## config.mk

```make
export PLATFORM = asap7
export DESIGN_NAME = c_mult
export DESIGN_NICKNAME = d
export VERILOG_FILES = /design/src/rtl/cmult_pkg.sv /design/src/rtl/cmult_scale.sv /design/src/rtl/c_mult.sv
export SDC_FILE = /design/constraint.sdc
export NUM_CORES = 2
export LEC_CHECK = 0
export ABC_AREA = 0
export BUFFER_PORTS_ARGS = -buffer_cell BUFx2_ASAP7_75t_R
export CAP_MARGIN = 5
export CELL_PAD_IN_SITES_DETAIL_PLACEMENT = 0
export CELL_PAD_IN_SITES_GLOBAL_PLACEMENT = 1
export CORE_ASPECT_RATIO = 0.9
export CORE_UTILIZATION = 40
export CORNER = BC
export DETAILED_ROUTE_END_ITERATION = 16
export MAX_ROUTING_LAYER = M5
export PLACE_DENSITY_LB_ADDON = 0.15
export SLEW_MARGIN = 20
export SYNTH_ARGS = -nofsm -noshare
export SYNTH_HDL_FRONTEND = slang
export SYNTH_SLANG_ARGS = --single-unit
```

## constraint.sdc

```tcl
# times in ps, capacitances in fF
create_clock -name clk -period 1220 [get_ports clk]
set_clock_uncertainty 5 [all_clocks]
set_input_delay 244 -clock clk [delete_from_list [all_inputs] [get_ports clk]]
set_output_delay 244 -clock clk [all_outputs]
set_load 2 [all_outputs]
```

## src/rtl/cmult_pkg.sv

```systemverilog
// Shared widths, saturation limits and rounding constant for the c_mult complex multiplier.
// The rounding/saturation constants are used only when CMULT_ROUND_EN is defined.
package cmult_pkg;

    localparam int unsigned N      = 16;
    localparam int unsigned SHIFT  = 16;
    localparam int unsigned PROD_W = 2 * N;
    localparam int unsigned SUM_W  = 2 * N + 1;

    localparam logic signed [N-1:0] SAT_MAX = 16'sh7FFF;
    localparam logic signed [N-1:0] SAT_MIN = 16'sh8001;

    typedef logic signed [N-1:0]      word_t;
    typedef logic signed [PROD_W-1:0] prod_t;
    typedef logic signed [SUM_W-1:0]  sum_t;

    localparam sum_t ROUND_HALF = sum_t'(1) <<< (SHIFT - 1);

endpackage

```

## src/rtl/cmult_scale.sv

```systemverilog
// Scales one full-precision sum down to N bits: floor shift by default,
// round-half-up plus saturation to [SAT_MIN, SAT_MAX] when CMULT_ROUND_EN is defined.
module cmult_scale
    import cmult_pkg::*;
(
    input  sum_t  sum_i,
    output word_t res_o
);

`ifdef CMULT_ROUND_EN
    sum_t rounded;
    sum_t shifted;

    always_comb begin
        rounded = sum_i + ROUND_HALF;
        shifted = rounded >>> SHIFT;
        if (shifted > sum_t'(SAT_MAX)) begin
            res_o = SAT_MAX;
        end else if (shifted < sum_t'(SAT_MIN)) begin
            res_o = SAT_MIN;
        end else begin
            res_o = shifted[N-1:0];
        end
    end
`else
    sum_t shifted;

    always_comb begin
        shifted = sum_i >>> SHIFT;
        res_o   = shifted[N-1:0];
    end
`endif

endmodule

```

## src/rtl/c_mult.sv

```systemverilog
// Two-stage pipelined Q1.15 complex multiplier C = A * B scaled by 2^-SHIFT.
// Optional rounding/saturation selected by CMULT_ROUND_EN (see cmult_scale).
module c_mult
    import cmult_pkg::*;
(
    input  logic         clk,
    input  logic         reset,
    input  logic [N-1:0] Ar,
    input  logic [N-1:0] Ai,
    input  logic [N-1:0] Br,
    input  logic [N-1:0] Bi,
    output logic [N-1:0] Cr,
    output logic [N-1:0] Ci
);

    prod_t ar_x, ai_x, br_x, bi_x;
    prod_t arbr_d, aibi_d, arbi_d, aibr_d;
    prod_t arbr_q, aibi_q, arbi_q, aibr_q;
    sum_t  re_d, im_d;
    word_t cr_d, ci_d;
    word_t cr_q, ci_q;

    // Operands are widened to the product width first so each multiply is exact.
    always_comb begin
        ar_x   = prod_t'($signed(Ar));
        ai_x   = prod_t'($signed(Ai));
        br_x   = prod_t'($signed(Br));
        bi_x   = prod_t'($signed(Bi));
        arbr_d = ar_x * br_x;
        aibi_d = ai_x * bi_x;
        arbi_d = ar_x * bi_x;
        aibr_d = ai_x * br_x;
    end

    always_comb begin
        re_d = sum_t'(arbr_q) - sum_t'(aibi_q);
        im_d = sum_t'(arbi_q) + sum_t'(aibr_q);
    end

    cmult_scale u_scale_re (
        .sum_i (re_d),
        .res_o (cr_d)
    );

    cmult_scale u_scale_im (
        .sum_i (im_d),
        .res_o (ci_d)
    );

    always_ff @(posedge clk) begin
        if (!reset) begin
            arbr_q <= '0;
            aibi_q <= '0;
            arbi_q <= '0;
            aibr_q <= '0;
            cr_q   <= '0;
            ci_q   <= '0;
        end else begin
            arbr_q <= arbr_d;
            aibi_q <= aibi_d;
            arbi_q <= arbi_d;
            aibr_q <= aibr_d;
            cr_q   <= cr_d;
            ci_q   <= ci_d;
        end
    end

    assign Cr = cr_q;
    assign Ci = ci_q;

endmodule

```

==> impl_metrics.env <==
export IMPL_dpl_cell_count=6094
export IMPL_top_cell_by_count_worst_path="FAx1"
export IMPL_preCtsSetupSlack_ps=176
export IMPL_min_delay_start="aibi_q[31]"
export IMPL_hold_class="reg -> reg"
export IMPL_synth_seq_area_share_pct=7.21
export IMPL_synth_top_cells_by_count="INVx1, AND2x2, FAx1, XNOR2x2, BUFx2"
export IMPL_status="complete, no violations"
export IMPL_timing_critical_path_arrival_ps=1038
export IMPL_floorplan_die_area_um2=1780
export IMPL_cts_tree="built"
export IMPL_worstReg2RegStart="aibr_q[1]"
export IMPL_diodes=0
export IMPL_globalRouteOverflowTotal=0
export IMPL_grt_max_degree=70
export IMPL_grt_usage_pct=14.7
export IMPL_maxCapViolations=0
export IMPL_timing_critical_path_fanout_max=32
export IMPL_timing_rr_end="Ci[13]"
export IMPL_max_slew_margin_pct=37.2
export IMPL_drt_wl_total_mm=16.3
export IMPL_drive_gt1_share_pct=41.2
export IMPL_die_height_um=40.2
export IMPL_number_of_warnings_printed_during_yosys_synthesis=1
export IMPL_critPathKind="in -> reg"
export IMPL_synth_top_cells_by_area="FAx1, AND2x2, INVx1, XNOR2x2, DFFHQNx1"
export IMPL_final_fill_count=8794
export IMPL_clock_tree_buffer_depth=2
export IMPL_critical_path_slowest_cell="FAx1"
export IMPL_slowest_delay_ps=87
export IMPL_fp_coreArea_um2=1610
export IMPL_synth_seq_cells=160
export IMPL_period_minus_slack_ps=988
export IMPL_cts_resized=0
export IMPL_multi_input_comb_area_um2=511
export IMPL_standard_cell_rows=141
export IMPL_synth_top_area_cell="FAx1"
export IMPL_post_cts_repair_setup_buffers=0
export IMPL_clk_pin_slew_ps=11
export IMPL_drt_first_iter_violations=672
export IMPL_worstMarginPinSlew_ps=201
export IMPL_design_final_nets=6757
export IMPL_route_antenna_remaining_nets=0
export IMPL_cts_sink_count=160
export IMPL_place_gp_congestion=0.657
export IMPL_drtPass1Iterations=4
export IMPL_vias_per_cell=6.99
export IMPL_report_final_slew_viol_count=0
export IMPL_max_freq_mhz=1010
export IMPL_min_to="Cr[15]"
export IMPL_area_sequential_um2=46.7
export IMPL_final_setup_viol_count=0
export IMPL_timing_critical_path_to_type="register"
export IMPL_hold_violations=0
export IMPL_wl_m2_mm=6.66
export IMPL_vias_in_the_first_global_route=41055
export IMPL_synth_cell_area_um2=647
export IMPL_ioPinCount=98
export IMPL_cts_htree_levels=4
export IMPL_worst_reg2reg_path_depth=14
export IMPL_syn_nets=6886
export IMPL_layout_cells_non_filler=6126
export IMPL_wl_m4_mm=1.10
export IMPL_area_delta_synth_final_pct=1.15
export IMPL_grt_setup_unrepaired="false"
export IMPL_worstHoldPathCells=3
export IMPL_yosysUniqueCellTypes=42
export IMPL_synth_area_per_cell_um2=0.110
export IMPL_portBuffers=97
export IMPL_synthMostInstantiatedCell="INVx1"
export IMPL_synth_async_reset_ratio_pct=0
export IMPL_required_ps=1270
export IMPL_horiz_die_dim_um=44.4
export IMPL_r2r_slack_ps=860
export IMPL_avgRoutedWirePerCell_um=2.65
export IMPL_detailroute_via_count=42813
export IMPL_total_half_perimeter_wirelength_after_legalization_and_detailed_placement_mm=12.6
export IMPL_m3_wirelength_mm=8.13
export IMPL_cts_root_buf="BUFx8"
export IMPL_total_neg_setup_slack_ps=0
export IMPL_final_setup_worst_slack_ps=232
export IMPL_startpoint_type="input pin"
export IMPL_yosys_most_used_dff="DFFHQNx1"
export IMPL_starting_density_of_the_core_pct=40.1
export IMPL_ctsHoldBuffers=0
export IMPL_cts_made_buffers=17
export IMPL_grt_first_pass_wirelength_mm=24.6
export IMPL_syn_instance_count=5889
export IMPL_synth_largest_type_area_fraction_pct=29.4
export IMPL_final_min_period_over_clock_period_pct=81.0
export IMPL_clock_latency_ps=70
export IMPL_route_detailed_drc=0
[how the worst max path moves through the flow]
stage | from | end | slack (ps) | cells after the start
6_report | Ar[4] | arbi_q[30] | 232 | 28
5_1_grt | Ar[4] | arbi_q[30] | 220 | 28
4_1_cts | Ar[4] | arbi_q[30] | 254 | 28
3_5_place_dp | Ar[4] | arbi_q[28] | 176 | 28
3_3_place_gp | Ar[2] | arbi_q[30] | 179 | 28
2_1_floorplan | Ar[2] | arbi_q[30] | 232 | 30
[flip-flops by register name, summed over array words and instances, names as in the netlist]
name    count
arbi_q     32
Cr         16
aibi_q     32
aibr_q     32
Ci         16
arbr_q     32
[worst max-delay path: cells and delay by family]
kind,cells,cell delay [ps]
XOR/XNOR,3,74
AO/OA/AOI/OAI,9,188
AND/OR/NAND/NOR,7,159
buffers and inverters,3,89
adder cells (fa/ha/maj),6,261
[final cells by class]
cell class,count,share of cell area (%)
well taps,353,1.57
inverters,1594,10.7
multi-input cells,3871,78.1
clock inverters,11,0.205
clock buffers,21,0.967
flip-flops and latches,160,7.13
repair buffers,116,1.35
[per-stage QoR]
stage | cell area, um^2 | utilization [%] | hold WS (ps)
2_1_floorplan | 647 | - | 52.4
3_3_place_gp | 647 | 40.1 | 54.3
3_5_place_dp | 647 | 40.1 | 55.3
4_1_cts | 655 | 40.6 | 55.8
5_1_grt | 655 | 40.6 | 57.5
6_report | 655 | 40.6 | 55.1
[cell usage in the layout, fill, tap and decap left out, types with 96 or more instances in the layout]
cell type,count
BUFx2,96
AND3x1,114
INVx1,1594
NOR2x1,174
NAND2x1,178
OA21x2,150
DFFHQNx1,160
XOR2x2,212
MAJx2,206
FAx1,931
XNOR2x2,383
AND2x2,1124
[per-layer routing]
metal | GRT usage (%) | vias to the layer above | part of all wire (%)
M1 | - | 14633 | -
M2 | 28.0 | 26273 | 41
M3 | 23.1 | 1791 | 50
M4 | 2.23 | 116 | 6.7
M5 | 1.90 | 0 | 2.3
M6 | - | 0 | 0
M7 | - | - | 0
[logic make-up after synthesis]
logic type	count (synthesis)	synth area share (%)
buffers and inverters	1858	13.8
AND/OR/NAND/NOR	1776	24.3
adder cells (fa/ha/maj)	1137	33.5
XOR/XNOR	600	14.9
AO/OA/AOI/OAI	358	6.27
flip-flops	160	7.21
Power is not shown: default switching activity piles up to over one toggle a cycle in this logic, so the estimate is an artifact.
